==> config.mk <==
export PLATFORM = ihp-sg13g2
export DESIGN_NAME = hazard_stall_unit
export DESIGN_NICKNAME = d
export VERILOG_FILES = /design/src/rtl/hazard_pkg.sv /design/src/rtl/hazard_detect.sv /design/src/rtl/hazard_stall_unit.sv
export SDC_FILE = /design/constraint.sdc
export NUM_CORES = 1
export LEC_CHECK = 0
export BUFFER_PORTS_ARGS = -buffer_cell sg13g2_buf_1
export CAP_MARGIN = 20
export CELL_PAD_IN_SITES_DETAIL_PLACEMENT = 0
export CELL_PAD_IN_SITES_GLOBAL_PLACEMENT = 1
export CORE_MARGIN = 20
export CORE_UTILIZATION = 31
export DETAILED_ROUTE_END_ITERATION = 10
export PLACE_DENSITY_LB_ADDON = 0.15
export RECOVER_POWER = 25
export REMOVE_ABC_BUFFERS = 1
export SYNTH_ARGS = -nofsm -noshare
export SYNTH_HDL_FRONTEND = slang
export SYNTH_SLANG_ARGS = --single-unit
==> constraint.sdc <==
create_clock -name clk -period 1.1 [get_ports clk]
set_input_delay 0.055 -clock clk [delete_from_list [all_inputs] [get_ports clk]]
set_output_delay 0.055 -clock clk [all_outputs]
set_load 0.02 [all_outputs]
==> src/rtl/hazard_pkg.sv <==
// -----------------------------------------------------------------------------
// hazard_pkg
// Shared types and constants for the hazard stall unit.
//   state_t       : stall-controller FSM states
//   hazard_dbg_t  : debug snapshot exported by the top (FSM state + detector)
//   *_STALL       : stall lengths (cycles) for the hazard classes that
//                   forwarding cannot cover
//   REG_W_DEFAULT : default register-specifier width
//   sat_inc32     : saturating 32-bit increment used by the stall statistics
// -----------------------------------------------------------------------------
package hazard_pkg;

    localparam int REG_W_DEFAULT = 5;

    // Stall lengths, expressed as the number of bubble cycles required.
    localparam logic [1:0] NO_STALL          = 2'd0;
    localparam logic [1:0] LOAD_USE_STALL    = 2'd1;
    localparam logic [1:0] LOAD_BRANCH_STALL = 2'd2;
    localparam logic [1:0] ALU_BRANCH_STALL  = 2'd1;

    typedef enum logic [1:0] {
        RUN      = 2'd0,
        HOLD     = 2'd1,
        MEM_WAIT = 2'd2,
        TIMEOUT  = 2'd3
    } state_t;

    typedef struct packed {
        state_t     state;
        logic       match;
        logic [1:0] stall_n;
    } hazard_dbg_t;

    function automatic logic [31:0] sat_inc32(input logic [31:0] v);
        return (v == 32'hFFFF_FFFF) ? v : v + 32'd1;
    endfunction

endpackage

==> src/rtl/hazard_detect.sv <==
// -----------------------------------------------------------------------------
// hazard_detect
// Purely combinational hazard classifier. Compares the EX destination against
// the ID source operands and reports how many stall cycles are needed.
// Ports:
//   id_rs, id_rt      : source specifiers of the ID instruction
//   id_uses_rt        : ID instruction actually reads RT
//   id_is_branch      : ID instruction is a branch comparing in ID
//   ex_mem_read       : EX instruction is a load
//   ex_reg_write      : EX instruction writes the register file
//   ex_dest           : destination specifier of the EX instruction
//   match             : EX destination feeds an ID source (r0 excluded)
//   stall_n           : required stall length in cycles (0, 1 or 2)
// -----------------------------------------------------------------------------
module hazard_detect
    import hazard_pkg::*;
#(
    parameter int REG_W = REG_W_DEFAULT
)(
    input  logic [REG_W-1:0] id_rs,
    input  logic [REG_W-1:0] id_rt,
    input  logic             id_uses_rt,
    input  logic             id_is_branch,
    input  logic             ex_mem_read,
    input  logic             ex_reg_write,
    input  logic [REG_W-1:0] ex_dest,
    output logic             match,
    output logic [1:0]       stall_n
);

    // Register 0 is hard-wired to zero, so writing it never creates a hazard.
    assign match = (ex_dest != '0) &&
                   ((ex_dest == id_rs) || (id_uses_rt && (ex_dest == id_rt)));

    // A load result is available only after MEM, so a branch comparing in ID
    // needs two bubbles; an ALU result reaching a branch in ID needs one.
    // ALU results feeding non-branch consumers are handled by forwarding.
    always_comb begin
        stall_n = NO_STALL;
        if (match) begin
            if (ex_mem_read) begin
                stall_n = id_is_branch ? LOAD_BRANCH_STALL : LOAD_USE_STALL;
            end else if (ex_reg_write && id_is_branch) begin
                stall_n = ALU_BRANCH_STALL;
            end
        end
    end

endmodule

==> src/rtl/hazard_stall_unit.sv <==
// -----------------------------------------------------------------------------
// hazard_stall_unit
// Stall / flush / freeze controller that sits beside the ID stage.
// Handles hazards that forwarding cannot resolve by stalling PC and IF/ID and
// bubbling ID/EX, flushes IF/ID on taken branches, and freezes every pipeline
// register while a multi-cycle data-memory access is outstanding.
//
// Ports:
//   clk, reset                 : clock (rising edge), async active-high reset
//   id_rs, id_rt, id_uses_rt   : ID source operands
//   id_is_branch, branch_taken : ID branch info
//   ex_mem_read, ex_reg_write,
//   ex_dest                    : EX instruction write-back info
//   mem_req, mem_ready         : MEM-stage data-memory handshake
//   pc_write, ifid_write       : PC / IF-ID write enables
//   idex_bubble                : clear ID/EX control bits
//   ifid_flush                 : squash IF/ID instruction
//   pipe_freeze                : hold every pipeline register
//   mem_timeout                : sticky error, memory never became ready
//   stall_cycles               : stall statistics (0 unless stats enabled)
//   dbg                        : FSM state and detector results for checkers
//
// Memory handshake: an access is outstanding in every cycle where
// mem_req=1 and mem_ready=0; the cycle with mem_ready=1 completes it and is
// still a frozen cycle.
//
// Build option: define HAZARD_STALL_STATS_EN to build the saturating count of
// cycles with pc_write=0. Without it stall_cycles is constant zero.
// -----------------------------------------------------------------------------
module hazard_stall_unit
    import hazard_pkg::*;
#(
    parameter int REG_W        = REG_W_DEFAULT,
    parameter int MAX_MEM_WAIT = 15,
    parameter int CNT_W        = 4
)(
    input  logic             clk,
    input  logic             reset,
    input  logic [REG_W-1:0] id_rs,
    input  logic [REG_W-1:0] id_rt,
    input  logic             id_uses_rt,
    input  logic             id_is_branch,
    input  logic             branch_taken,
    input  logic             ex_mem_read,
    input  logic             ex_reg_write,
    input  logic [REG_W-1:0] ex_dest,
    input  logic             mem_req,
    input  logic             mem_ready,
    output logic             pc_write,
    output logic             ifid_write,
    output logic             idex_bubble,
    output logic             ifid_flush,
    output logic             pipe_freeze,
    output logic             mem_timeout,
    output logic [31:0]      stall_cycles,
    output hazard_dbg_t      dbg
);

    localparam logic [CNT_W-1:0] MAX_WAIT = CNT_W'(MAX_MEM_WAIT);
    localparam logic [CNT_W-1:0] CNT_ONE  = CNT_W'(1);

    state_t           r_state;
    state_t           r_ret_state;
    logic [CNT_W-1:0] r_hold_cnt;
    logic [CNT_W-1:0] r_wait_cnt;
    logic             r_mem_timeout;

    logic             w_match;
    logic [1:0]       w_stall_n;
    logic             w_mem_stall;
    logic             w_pc_write;
    logic             w_ifid_write;
    logic             w_idex_bubble;
    logic             w_ifid_flush;
    logic             w_pipe_freeze;

    hazard_detect #(
        .REG_W (REG_W)
    ) u_detect (
        .id_rs        (id_rs),
        .id_rt        (id_rt),
        .id_uses_rt   (id_uses_rt),
        .id_is_branch (id_is_branch),
        .ex_mem_read  (ex_mem_read),
        .ex_reg_write (ex_reg_write),
        .ex_dest      (ex_dest),
        .match        (w_match),
        .stall_n      (w_stall_n)
    );

    assign w_mem_stall = mem_req && !mem_ready;

    // Mealy output decode. Freeze has top priority, then hazard stalls, then
    // branch flush; a stall suppresses the flush because the branch has not
    // actually left ID yet.
    always_comb begin
        w_pc_write    = 1'b1;
        w_ifid_write  = 1'b1;
        w_idex_bubble = 1'b0;
        w_ifid_flush  = 1'b0;
        w_pipe_freeze = 1'b0;
        case (r_state)
            RUN: begin
                if (w_mem_stall) begin
                    w_pipe_freeze = 1'b1;
                    w_pc_write    = 1'b0;
                    w_ifid_write  = 1'b0;
                end else if (w_stall_n != NO_STALL) begin
                    w_pc_write    = 1'b0;
                    w_ifid_write  = 1'b0;
                    w_idex_bubble = 1'b1;
                end else if (branch_taken) begin
                    w_ifid_flush  = 1'b1;
                end
            end
            HOLD: begin
                w_pc_write   = 1'b0;
                w_ifid_write = 1'b0;
                if (w_mem_stall) begin
                    w_pipe_freeze = 1'b1;
                end else begin
                    w_idex_bubble = 1'b1;
                end
            end
            MEM_WAIT, TIMEOUT: begin
                w_pipe_freeze = 1'b1;
                w_pc_write    = 1'b0;
                w_ifid_write  = 1'b0;
            end
            default: begin
                w_pc_write   = 1'b1;
                w_ifid_write = 1'b1;
            end
        endcase
    end

    // Reset forces a free-running pipeline view regardless of inputs.
    assign pc_write    = reset ? 1'b1 : w_pc_write;
    assign ifid_write  = reset ? 1'b1 : w_ifid_write;
    assign idex_bubble = reset ? 1'b0 : w_idex_bubble;
    assign ifid_flush  = reset ? 1'b0 : w_ifid_flush;
    assign pipe_freeze = reset ? 1'b0 : w_pipe_freeze;
    assign mem_timeout = r_mem_timeout;

    assign dbg.state   = r_state;
    assign dbg.match   = w_match;
    assign dbg.stall_n = w_stall_n;

    always_ff @(posedge clk or posedge reset) begin
        if (reset) begin
            r_state       <= RUN;
            r_ret_state   <= RUN;
            r_hold_cnt    <= '0;
            r_wait_cnt    <= '0;
            r_mem_timeout <= 1'b0;
        end else begin
            case (r_state)
                RUN: begin
                    if (w_mem_stall) begin
                        r_state     <= MEM_WAIT;
                        r_wait_cnt  <= CNT_ONE;
                        r_ret_state <= RUN;
                    end else if (w_stall_n > 2'd1) begin
                        // The current cycle is the first bubble; HOLD covers
                        // the remaining ones.
                        r_state    <= HOLD;
                        r_hold_cnt <= CNT_W'(w_stall_n - 2'd1);
                    end
                end
                HOLD: begin
                    if (w_mem_stall) begin
                        // Remaining bubbles are kept for after the freeze.
                        r_state     <= MEM_WAIT;
                        r_wait_cnt  <= CNT_ONE;
                        r_ret_state <= HOLD;
                    end else begin
                        r_hold_cnt <= r_hold_cnt - CNT_ONE;
                        if (r_hold_cnt <= CNT_ONE) begin
                            r_state <= RUN;
                        end
                    end
                end
                MEM_WAIT: begin
                    if (mem_ready) begin
                        r_state    <= r_ret_state;
                        r_wait_cnt <= '0;
                    end else if (r_wait_cnt == MAX_WAIT) begin
                        r_mem_timeout <= 1'b1;
                        r_state       <= TIMEOUT;
                    end else begin
                        r_wait_cnt <= r_wait_cnt + CNT_ONE;
                    end
                end
                TIMEOUT: begin
                    // Terminal until reset.
                    r_state <= TIMEOUT;
                end
                default: begin
                    r_state <= RUN;
                end
            endcase
        end
    end

`ifdef HAZARD_STALL_STATS_EN
    logic [31:0] r_stall_cycles;

    always_ff @(posedge clk or posedge reset) begin
        if (reset) begin
            r_stall_cycles <= '0;
        end else if (!w_pc_write) begin
            r_stall_cycles <= sat_inc32(r_stall_cycles);
        end
    end

    assign stall_cycles = r_stall_cycles;
`else
    assign stall_cycles = '0;
`endif

endmodule

Word-level counts from Yosys, hierarchy flattened. Cells that the tools add are included.

Add/subtract/negate cells: 3. Magnitude comparators: 2. Multiplexer cells: 39. Bitwise logic cells: 1. Reductions and logical operators: 19. Equality and inequality tests: 16.

Operator list (number): 4-bit two-way mux (6); 2-bit two-way mux (11); 4-bit one-hot mux with 2 select lines (2); 1-bit two-way mux (15); 3-bit inequality test, second input constant (4); 3-bit AND reduction (4); 5-bit equality test (2); 2-bit inequality test, second input constant (5); 2-bit one-hot mux with 4 select lines (1); 1-bit one-hot mux with 2 select lines (3); 2-bit nonzero test (3); 5-bit nonzero test (1); 4-bit by 1-bit adder with 4-bit output, second input constant (1); 2-bit equality test, second input constant (2); 4-bit equality test, second input constant (1); 4-bit by 1-bit less-or-equal comparator with 1-bit output, second input constant (1); 1-bit logical AND (4); 2-bit one-hot mux with 2 select lines (1); 4-bit AND reduction (1); 2-bit OR reduction (2); 4-bit by 1-bit subtractor with 4-bit output, second input constant (1); 3-bit OR reduction (1); 2-bit by 1-bit subtractor with 3-bit output, second input constant (1); 2-bit by 1-bit equality test with 1-bit output, second input constant (1); 6 further kinds (6).

Bits in registers: 13. Output and inout port bits: 43. Word-level logic and storage cells: 85. Bits of input ports: 24.

Depth between registers and ports, before layout. Gate-level depths: netlist of the first run.

Depth after elaboration: 10. Gate-level depth with buffers: 7. Depth with buffers taken out: 6.

Cells and area by module. From an unflattened synthesis of the first run, not the netlist that was laid out.

Cell total of the unflattened synthesis: 142. Area, all modules: 1834.3 sq um.

By module, submodules not included: hazard_stall_unit (times used 1, cells each 118, area each 1544.0 sq um, seq. area each 587.9 sq um); hazard_detect (times used 1, cells each 24, area each 290.3 sq um, seq. area each 0.0 sq um).

Worst setup path before layout of the first run. Ideal clock, no wire load.

Kind: input -> register. Start: in ex_dest[1]. End: reg r_hold_cnt[1]. Arrival time: 0.934 ns. Setup slack: 0.047 ns. Setup time: 0.119 ns. Cell stages on the path: 6. Path buffers: 0. Path through: or2_2 a221oi_1 a22oi_1 nor2_1 o21ai_1 a21o_1.

RTL lines: start, declared (RTL line hazard_stall_unit.sv:46) `input logic [REG_W-1:0] ex_dest,`; end signal, assigned (RTL line hazard_stall_unit.sv:167) `r_hold_cnt <= CNT_W'(w_stall_n - 2'd1);`; end signal, assigned (RTL line hazard_stall_unit.sv:177) `r_hold_cnt <= r_hold_cnt - CNT_ONE;`; end, declared (RTL line hazard_stall_unit.sv:64) `logic [CNT_W-1:0] r_hold_cnt;`.

Worst setup path in the final report of the first run.
Start: in ex_dest[1]. End: out ifid_write.

Cells in the longest elaborated chain, start to end: 10.

Ends and longest elaborated chain: 5-bit equality test (RTL line hazard_detect.sv:33) `((ex_dest == id_rs) || (id_uses_rt && (ex_dest == id_rt)));`; 1-bit logical AND (RTL line hazard_detect.sv:33); 1-bit logical OR (RTL line hazard_detect.sv:33); 1-bit logical AND * (RTL line hazard_detect.sv:32) `assign match = (ex_dest != '0) &&`; 2-bit two-way mux * (RTL line hazard_detect.sv:40) `if (match) begin`; 2-bit nonzero test * (RTL line hazard_stall_unit.sv:108) `end else if (w_stall_n != NO_STALL) begin`; 1-bit two-way mux * (RTL line hazard_stall_unit.sv:108); 1-bit two-way mux * (RTL line hazard_stall_unit.sv:104) `if (w_mem_stall) begin`; 1-bit one-hot mux with 2 select lines * (RTL line hazard_stall_unit.sv:102) `case (r_state)`; 1-bit two-way mux * (RTL line hazard_stall_unit.sv:139) `assign ifid_write = reset ? 1'b1 : w_ifid_write;`; end, declared (RTL line hazard_stall_unit.sv:50) `output logic ifid_write,`.

Every way passes the cells marked *; elsewhere a longest branch is shown, timed or not.

==> run summary, run 1 <==
Total GRT Usage - 0.0450
Setup crit end - ifid_write
Post-Synthesis Cells - 138
Via density - 4.87
Final HPWL DP - 3630 um
Commonest non-fill, non-tap cell in the layout - buf_1
Post-synthesis xor/xnor area fraction - 0.0674
Fraction of layout cells with a size suffix above 1 - 0.117
RSZ-0062 raised after global routing - true
Synthesized area - 0.00172 mm2
Post-Route WL - 4320 um
Most frequent cells in the layout - buf_1, tielo, o21ai_1
Slack of the critical path - 0.0504 ns
FF-to-FF End - r_wait_cnt[0]
# setup viols final - 0
Period minus WS final - 1.05 ns
Gpl congestion - 0.605
Reg2reg start - r_wait_cnt[1]
Die area - 0.0131 mm2
Status - completed
Max H-tree Level - 1
Synth unique cells - 25
Simple-Gate Fraction of Synth Area - 0.242
Metal4 WL post-DR - 14 um
IO Count - 67
Die width - 115 um
Post-Place Setup Slack - -0.0786 ns
Critical Path RT - 1.04 ns
Maximum clock rate - 0.953 GHz
Port Buffer Count - 34
Slew margin rel. - 0.907
Final Cell Area - 0.00234 mm2
Final Slew Violations - 0
Pwr/cell area - 586 mW/mm2
Critical path peak fanout - 4
ANT nets after route - 0
Worst IR Drop VDD - 0.00627 V
Rows - 19
CTS Buf Count - 3
Drt pass-1 iters - 4
First-pass GRT wire length - 6310 um
Final Skew - 0.00335 ns
Vias in the first global route - 974
CP Capture Type - output port
Critical path origin - ex_dest[1]
Fin Hold WS - 0.196 ns
Final net count - 214
Most common flop cell mapped by yosys - dfrbpq_1
Power Total - 1.37 mW
Wire length on Metal2 - 2120 um
Routed WL per cell - 23.0 um
Class of the tightest hold or removal check - input port to flip-flop
Residual DRC - 0
Placed inst area - 0.00206 mm2
Metal3 WL - 2180 um
Util after Layout - 0.437
Well tap count - 0
Finished Layout Cells - 188
R2R cell count - 5
Fin crit share - 0.954
Maxcap violations - 0
Max clock buf depth - 2
Reg-to-reg setup timing slack - 0.12 ns
Main combinational cell family by area after synthesis - simple AND/OR/NAND/NOR gates
Iter 0 DRT Violations - 57
Top layer in use - Metal4
Clock slew at reported path FFs - 0.04 ns
Core area - 0.00534 mm2
Static Leak - 196 nW
Largest cells by area after synthesis - dfrbpq_1, buf_1, o21ai_1
Cells after DPL - 184
Sequential area share after synthesis - 0.341
Max-fanout violation count - 0
Congestion Overflow GR - 0
Worst Tran Pin Value - 0.233 ns
Number of antenna violations at the first check in global routing - 0
Via count - 915
Clock Latency Late Sink - 0.17 ns
Compound-cell area share of the yosys netlist - 0.148
WP data arrival - 0.99 ns
Yosys reg bits - 12
Initial Util - 0.323
Die Span Y - 115 um
Largest net degree at the start of global routing - 9
CTS tree - built
Crit Path Class - input port to output port
Crit path launch type - input port
Setup TNS - 0 ns
Hold bufs inserted after CTS - 0
Post-synth top area share - 0.341
Yosys top cell by area - dfrbpq_1
Mux contribution to synthesized area - 0.0211
# clock sinks - 12
Root Driver - buf_4
Post-Syn Area per Cell - 12.5 um2
N_diodes - 0
Ys Warns - 1
Final hold vios - 0
Layout area overhead - 35.5%
how the worst min path moves through the flow:
stage          cells past startpoint        start             to
6_report                           4  ex_mem_read  r_hold_cnt[2]
5_1_grt                            4  ex_mem_read  r_hold_cnt[2]
4_1_cts                            4  ex_mem_read  r_hold_cnt[2]
3_5_place_dp                       2  mem_timeout    mem_timeout
3_3_place_gp                       2  mem_timeout    mem_timeout
2_1_floorplan                      1        reset    pipe_freeze
cell usage after synthesis (3+ instances only):
cell type	n
nand2b_1	6
a221oi_1	3
buf_1	35
xor2_1	8
nand3_1	3
a21o_1	3
o21ai_1	13
dfrbpq_1	12
nand2_1	10
inv_1	9
a21oi_1	5
nor4_1	3
nor2b_1	3
nor2_1	9
cells by family after synthesis:
kind of cell | Yosys count
XOR/XNOR | 8
AND/OR/NAND/NOR | 46
other | 1
AO/OA/AOI/OAI | 25
flip-flops | 12
buffers and inverters | 44
multiplexers | 2
final cells by class:
| type | instances | area [um2] |
|---|---|---|
| Fill cell | 351 | 3010 |
| Inverter | 9 | 49.0 |
| Clock buffer | 3 | 43.5 |
| Tie cell | 32 | 232 |
| Multi-Input combinational cell | 81 | 853 |
| Timing Repair Buffer | 51 | 570 |
| Sequential cell | 12 | 588 |
metal layers:
layer	track usage	up-vias
Metal1	-	507
Metal2	0.102	404
Metal3	0.0801	4
Metal4	0	0
Metal5	0	-
worst max-delay path, cell delays in order:
cell and delay [ns]:
buf_16 0.06, or2_2 0.13, a221oi_1 0.14, a22oi_1 0.12
or2_2 0.15, and2_2 0.10, a21o_2 0.16, buf_8 0.09
sequential cells by signal, indices dropped and copies added (netlist names):
name / cells
mem_timeout: 1
r_ret_state: 1
r_hold_cnt: 4
r_state: 2
r_wait_cnt: 4
power breakdown:
group | switching [mW] | internal [mW]
clock | 0.0909 | 0.100
sequential | 0.0555 | 0.719
combinational | 0.223 | 0.179
timing repair:
action / in CTS / in global routing
gates resized for setup: 3 / 23
endpoints found under the setup margin: 4 / 11
setup buffers: 1 / 0
pin swaps: 1 / 8
No activity file was read; power rests on OpenSTA's default activity.
==> run 2: changes to the inputs <==
--- a/config.mk
+++ b/config.mk
@@ -12,6 +12,7 @@
 export CORE_MARGIN = 20
 export CORE_UTILIZATION = 31
 export DETAILED_ROUTE_END_ITERATION = 10
+export GPL_ROUTABILITY_DRIVEN = 0
 export PLACE_DENSITY_LB_ADDON = 0.15
 export RECOVER_POWER = 25
 export REMOVE_ABC_BUFFERS = 1
==> constraint.sdc (replaced) <==
create_clock -name clk -period 1.1 [get_ports clk]
set_input_delay 0.22 -clock clk [delete_from_list [all_inputs] [get_ports clk]]
set_output_delay 0.22 -clock clk [all_outputs]
set_load 0.02 [all_outputs]
==> run 2 against run 1 <==
Compared with the run above:
- the flow now finishes with violations (setup timing)
- sequential cell count unchanged
- die area unchanged
- global-route usage up 0.28 points
- critical endpoint unchanged
- largest cell class unchanged
- worst hold slack better by 0.082 ns
- combinational power up 3%
- wire length up 2.5%
- highest routed layer unchanged
==> run summary, run 2 (synthesized netlist as in run 1, its figures left out) <==
Congestion Overflow GR - 0 (unchanged)
Fin crit share - 1.27 (was 0.954)
Critical Path RT - 0.88 ns (was 1.04 ns)
Via density - 4.71 (was 4.87)
Finished Layout Cells - 196 (was 188)
Maximum clock rate - 0.714 GHz (was 0.953 GHz)
Class of the tightest hold or removal check - flip-flop to flip-flop (was input port to flip-flop)
IO Count - 67 (unchanged)
Crit Path Class - input port to output port (unchanged)
Slew margin rel. - 0.915 (was 0.907)
Static Leak - 196 nW (about the same)
Largest net degree at the start of global routing - 9 (unchanged)
Final HPWL DP - 3740 um (was 3630 um)
Slowest stage delay, CP - 0.16 ns (about the same)
Layout area overhead - 38.3% (was 35.5%)
ANT nets after route - 0 (unchanged)
Max clock buf depth - 2 (unchanged)
Largest regs - r_hold_cnt: 4 flops, r_wait_cnt: 4 flops, r_state: 2 flops (unchanged)
Final Slew Violations - 0 (unchanged)
Core area - 0.00534 mm2 (unchanged)
Vias in the first global route - 988 (was 974)
First-pass GRT wire length - 6700 um (was 6310 um)
WP data arrival - 1.18 ns (was 0.99 ns)
Hold path cells - 2 (was 4)
Post-Route WL - 4420 um (was 4320 um)
# setup viols final - 10 (was 0)
Commonest non-fill, non-tap cell in the layout - buf_1 (unchanged)
R2R cell count - 5 (unchanged)
Critical-path cell list - buf_16 > or2_2 > a221oi_1 > a22oi_1 > or2_2 > and2_1 > a21o_1 > buf_8 (was buf_16 > or2_2 > a221oi_1 > a22oi_1 > or2_2 > and2_2 > a21o_2 > buf_8)
Via count - 924 (was 915)
Most frequent cells in the layout - buf_1, tielo, o21ai_1 (unchanged)
Die area - 0.0131 mm2 (unchanged)
N_diodes - 0 (unchanged)
Total GRT Usage - 0.0478 (was 0.0450)
Cells after DPL - 191 (was 184)
Worst IR Drop VDD - 0.00223 V (was 0.00627 V)
Wire length on Metal2 - 2300 um (was 2120 um)
Well tap count - 0 (unchanged)
Metal4 WL post-DR - 38 um (was 14 um)
Final hold vios - 0 (unchanged)
CP top delay family - compound AO/OA/AOI/OAI gates (unchanged)
Initial Util - 0.323 (unchanged)
Clock Latency Late Sink - 0.17 ns (about the same)
Setup TNS - -1.53 ns (was 0 ns)
Number of antenna violations at the first check in global routing - 0 (unchanged)
CP Capture Type - output port (unchanged)
Crit path launch type - input port (unchanged)
Slack of the critical path - -0.300 ns (was 0.0504 ns)
CTS tree - built (unchanged)
Placed inst area - 0.00211 mm2 (was 0.00206 mm2)
Die Span Y - 115 um (unchanged)
Root Driver - buf_4 (unchanged)
Pwr/cell area - 579 mW/mm2 (was 586 mW/mm2)
Max H-tree Level - 1 (unchanged)
CP Buf/Inv Count - 2 (unchanged)
Number of fill cells - 343 (was 351)
Rows - 19 (unchanged)
Die width - 115 um (unchanged)
Worst Tran Pin Value - 0.214 ns (was 0.233 ns)
Critical path peak fanout - 3 (was 4)
Failing checks - setup timing
CP most frequent cell - or2_2 (unchanged)
Fraction of layout cells with a size suffix above 1 - 0.117 (about the same)
# clock sinks - 12 (unchanged)
Final net count - 222 (was 214)
RSZ-0062 raised after global routing - true (unchanged)
Final Cell Area - 0.00238 mm2 (was 0.00234 mm2)
Iter 0 DRT Violations - 47 (was 57)
Stages on the worst setup path - 8 (unchanged)
Max-fanout violation count - 0 (unchanged)
Status - complete, but fails checks (was completed)
Post-Place Setup Slack - -0.369 ns (was -0.0786 ns)
Clock slew at reported path FFs - 0.04 ns (about the same)
Fin Hold WS - 0.278 ns (was 0.196 ns)
Drt pass-1 iters - 4 (unchanged)
Period minus WS final - 1.40 ns (was 1.05 ns)
CTS Buf Count - 3 (unchanged)
Maxcap violations - 0 (unchanged)
Routed WL per cell - 22.6 um (was 23.0 um)
Final Skew - 0.00708 ns (was 0.00335 ns)
Port Buffer Count - 34 (unchanged)
Residual DRC - 0 (unchanged)
Metal3 WL - 2090 um (was 2180 um)
Slowest-stage cell, CP - a221oi_1 (was a21o_2)
run 2: worst paths after layout:
kind / startpoint / endpoint / slack [ns]
hold reg to reg: mem_timeout / mem_timeout / 0.28
min in group asynchronous: reset / r_ret_state[0] / 0.47
max in group asynchronous: reset / r_wait_cnt[1] / 0.52
setup / recovery: id_rs[1] / ifid_write / -0.30
hold / removal: mem_timeout / mem_timeout / 0.28
setup reg to reg: r_wait_cnt[2] / r_wait_cnt[0] / 0.13
run 2: power by group:
part	switching [mW]	internal, mW	total (mW)
combinational	0.231	0.186	0.416
sequential	0.0539	0.719	0.773
clock	0.0916	0.100	0.192
run 2: final cells by class:
cell class / instances / area [um2] / share of cell area
flip-flops and latches: 12 / 588 / 0.247
repair buffers: 59 / 626 / 0.263
multi-input cells: 81 / 846 / 0.355
clock buffers: 3 / 43.5 / 0.0183
tie cells: 32 / 232 / 0.0974
inverters: 9 / 49.0 / 0.0205
run 2: what timing repair did:
item	4_1_cts	5_1_grt
hold buffers	0	0
gates cloned	0	0
setup buffers	3	3
pin swaps	9	3
endpoints found under the setup margin	12	14
gates resized for setup	26	1
run 2: per-stage QoR:
stage	total power [mW]	utilization
after floorplan	1.01	-
after global placement	1.13	0.395
after detailed placement	1.14	0.395
after CTS	1.38	0.442
after global routing	1.46	0.446
final	1.38	0.446
run 2: worst reg2reg max path, stage by stage (launching register included):
cell and delay, ns:
dfrbpq_1 0.22, nand4_1 0.19, nor2_1 0.09, nor2_1 0.07, a21oi_2 0.12, mux2_1 0.18
run 2: metal layers:
metal,vias to the layer above,GRT usage,share of wire
Metal1,520,-,-
Metal2,395,0.119,0.52
Metal3,9,0.0772,0.47
Metal4,0,0,0.0086
Metal5,-,0,0
==> run 3: changes to the inputs <==
--- a/config.mk
+++ b/config.mk
@@ -15,7 +15,6 @@
 export GPL_ROUTABILITY_DRIVEN = 0
 export PLACE_DENSITY_LB_ADDON = 0.15
 export RECOVER_POWER = 25
-export REMOVE_ABC_BUFFERS = 1
 export SYNTH_ARGS = -nofsm -noshare
 export SYNTH_HDL_FRONTEND = slang
 export SYNTH_SLANG_ARGS = --single-unit
==> run 3 against run 2 <==
Compared with the run above:
- the flow still finishes with violations (setup timing)
- clock power is essentially flat
- highest routed layer unchanged
- total power is 1.7% higher
- critical path type unchanged
- combinational power increased by 7.2%
==> run summary, run 3 (synthesized netlist as in run 1, its figures left out) <==
Status - complete, but fails checks (unchanged)
Failing checks - setup timing (unchanged)
Rows - 19 (unchanged)
First-pass GRT wire length - 7010 um (was 6700 um)
Core area - 0.00534 mm2 (unchanged)
Root Driver - buf_4 (unchanged)
RSZ-0062 raised after global routing - true (unchanged)
Final hold vios - 0 (unchanged)
Critical-path cell list - buf_2 > or2_1 > a221oi_1 > a22oi_1 > or2_2 > and2_2 > a21o_2 > buf_8 (was buf_16 > or2_2 > a221oi_1 > a22oi_1 > or2_2 > and2_1 > a21o_1 > buf_8)
Max-fanout violation count - 0 (unchanged)
Maximum clock rate - 0.714 GHz (about the same)
Die width - 115 um (unchanged)
Clock slew at reported path FFs - 0.04 ns (about the same)
Port Buffer Count - 34 (unchanged)
Final Slew Violations - 0 (unchanged)
Maxcap violations - 0 (unchanged)
Class of the tightest hold or removal check - flip-flop to flip-flop (unchanged)
Combinational power share - 0.317 (was 0.301)
Hold endpoint - mem_timeout (unchanged)
Critical Path RT - 0.88 ns (about the same)
CTS Buf Count - 3 (unchanged)
Iter 0 DRT Violations - 19 (was 47)
Final Cell Area - 0.00248 mm2 (was 0.00238 mm2)
Max clock buf depth - 2 (unchanged)
Max H-tree Level - 1 (unchanged)
Congestion Overflow GR - 0 (unchanged)
FF-to-FF End - r_wait_cnt[0] (unchanged)
Fin crit share - 1.27 (about the same)
Hold path cells - 2 (unchanged)
CP Capture Type - output port (unchanged)
Sw frac - 0.272 (about the same)
Static Leak - 193 nW (was 196 nW)
Worst IR Drop VDD - 0.00175 V (was 0.00223 V)
Final net count - 225 (was 222)
Clock Latency Late Sink - 0.17 ns (about the same)
Gr busiest metal - Metal2 (unchanged)
# setup viols final - 12 (was 10)
Util after Layout - 0.464 (was 0.446)
Well tap count - 0 (unchanged)
Slew margin rel. - 0.916 (was 0.915)
CTS tree - built (unchanged)
Slowest stage delay, CP - 0.17 ns (was 0.16 ns)
Grt Metal4 use - 0.000375 (was 0)
ANT nets after route - 0 (unchanged)
N_diodes - 0 (unchanged)
Fin Hold WS - 0.282 ns (was 0.278 ns)
Worst hold start - mem_timeout (unchanged)
Worst Tran Pin Value - 0.210 ns (was 0.214 ns)
Final HPWL DP - 3790 um (was 3740 um)
Total GRT Usage - 0.0504 (was 0.0478)
Commonest non-fill, non-tap cell in the layout - buf_1 (unchanged)
Number of antenna violations at the first check in global routing - 0 (unchanged)
Die area - 0.0131 mm2 (unchanged)
Vias in the first global route - 1039 (was 988)
CP top delay family - compound AO/OA/AOI/OAI gates (unchanged)
Metal2 Resource Use GR - 0.117 (was 0.119)
Residual DRC - 0 (unchanged)
Layout area overhead - 43.9% (was 38.3%)
Slowest-stage cell, CP - a21o_2 (was a221oi_1)
Crit Path Class - input port to output port (unchanged)
Slack of the critical path - -0.301 ns (was -0.300 ns)
WP data arrival - 1.18 ns (about the same)
Placed inst area - 0.00209 mm2 (was 0.00211 mm2)
Via density - 4.67 (was 4.71)
Reg2reg start - r_wait_cnt[2] (unchanged)
IO Count - 67 (unchanged)
Post-Route WL - 4640 um (was 4420 um)
Psw - 0.381 mW (was 0.376 mW)
# clock sinks - 12 (unchanged)
Die Span Y - 115 um (unchanged)
Pwr/cell area - 566 mW/mm2 (was 579 mW/mm2)
Reg power frac - 0.544 (was 0.559)
CP Buf/Inv Count - 2 (unchanged)
Hold bufs inserted after CTS - 0 (unchanged)
Period minus WS final - 1.40 ns (about the same)
Via count - 929 (was 924)
Clock power share - 0.139 (about the same)
Drt pass-1 iters - 3 (was 4)
Crit path launch type - input port (unchanged)
Fraction of layout cells with a size suffix above 1 - 0.176 (was 0.117)
Initial Util - 0.323 (unchanged)
Routed WL per cell - 23.3 um (was 22.6 um)
Pint - 1.02 mW (was 1.01 mW)
Largest net degree at the start of global routing - 9 (unchanged)
R2R cell count - 5 (unchanged)
Reg-to-reg setup timing slack - 0.10 ns (was 0.13 ns)
Largest regs - r_hold_cnt: 4 flops, r_wait_cnt: 4 flops, r_state: 2 flops (unchanged)
Final Skew - 0.00233 ns (was 0.00708 ns)
Most frequent cells in the layout - buf_1, tielo, o21ai_1 (unchanged)
Critical path peak fanout - 4 (was 3)
Metal3 Use GR - 0.0874 (was 0.0772)
-- run 3: metrics by stage --
step	setup TNS (ns)	worst slack [ns]	total power, mW	instances
finish	-2.29	-0.301	1.40	199
global route	-3.11	-0.363	1.48	199
CTS	-1.55	-0.290	1.38	194
detailed placement	-3.09	-0.366	1.14	188
global placement	-3.02	-0.354	1.13	188
floorplan	-1.12	-0.243	1.05	169
-- run 3: worst max-delay path by stage --
stage / startpoint / end / slack (ns) / depth (start not counted)
2_1_floorplan: ex_dest[1] / pc_write / -0.24 / 7
3_3_place_gp: ex_dest[4] / pc_write / -0.35 / 9
3_5_place_dp: ex_dest[1] / ifid_flush / -0.37 / 8
4_1_cts: id_rs[1] / ifid_write / -0.29 / 8
5_1_grt: id_rs[1] / ifid_write / -0.36 / 8
6_report: ex_dest[2] / ifid_write / -0.30 / 8
-- run 3: area by class of cell --
type                            instances  area, um2
Clock buffer                            3       43.5
Fill cell                             334       2860
Inverter                                9       50.8
Multi-Input combinational cell         81        853
Sequential cell                        12        588
Tie cell                               32        232
Timing Repair Buffer                   62        713
-- run 3: worst reg2reg max path: stages (launching register included) --
cell	delay (ns)
dfrbpq_1	0.21
nand4_1	0.16
nor2_1	0.08
nor2_1	0.05
a21oi_1	0.19
mux2_1	0.20
-- run 3: repair_timing --
item	CTS	global route
gates resized for setup	24	14
cloned	0	0
endpoints found under the setup margin	12	13
setup buffers	3	6
pin swaps	10	10
-- run 3: power groups by stage --
stage	combinational [mW]	clock, mW	sequential [mW]
3_5_place_dp	0.368	0	0.774
5_1_grt	0.491	0.214	0.778
2_1_floorplan	0.270	0	0.777
4_1_cts	0.418	0.199	0.766
6_report	0.446	0.195	0.764
3_3_place_gp	0.364	0	0.771
-- run 3: layer usage --
metal	share of wire	routed length, um
Metal5	0	0
Metal2	0.51	2370
Metal4	0.0080	37
Metal3	0.48	2230
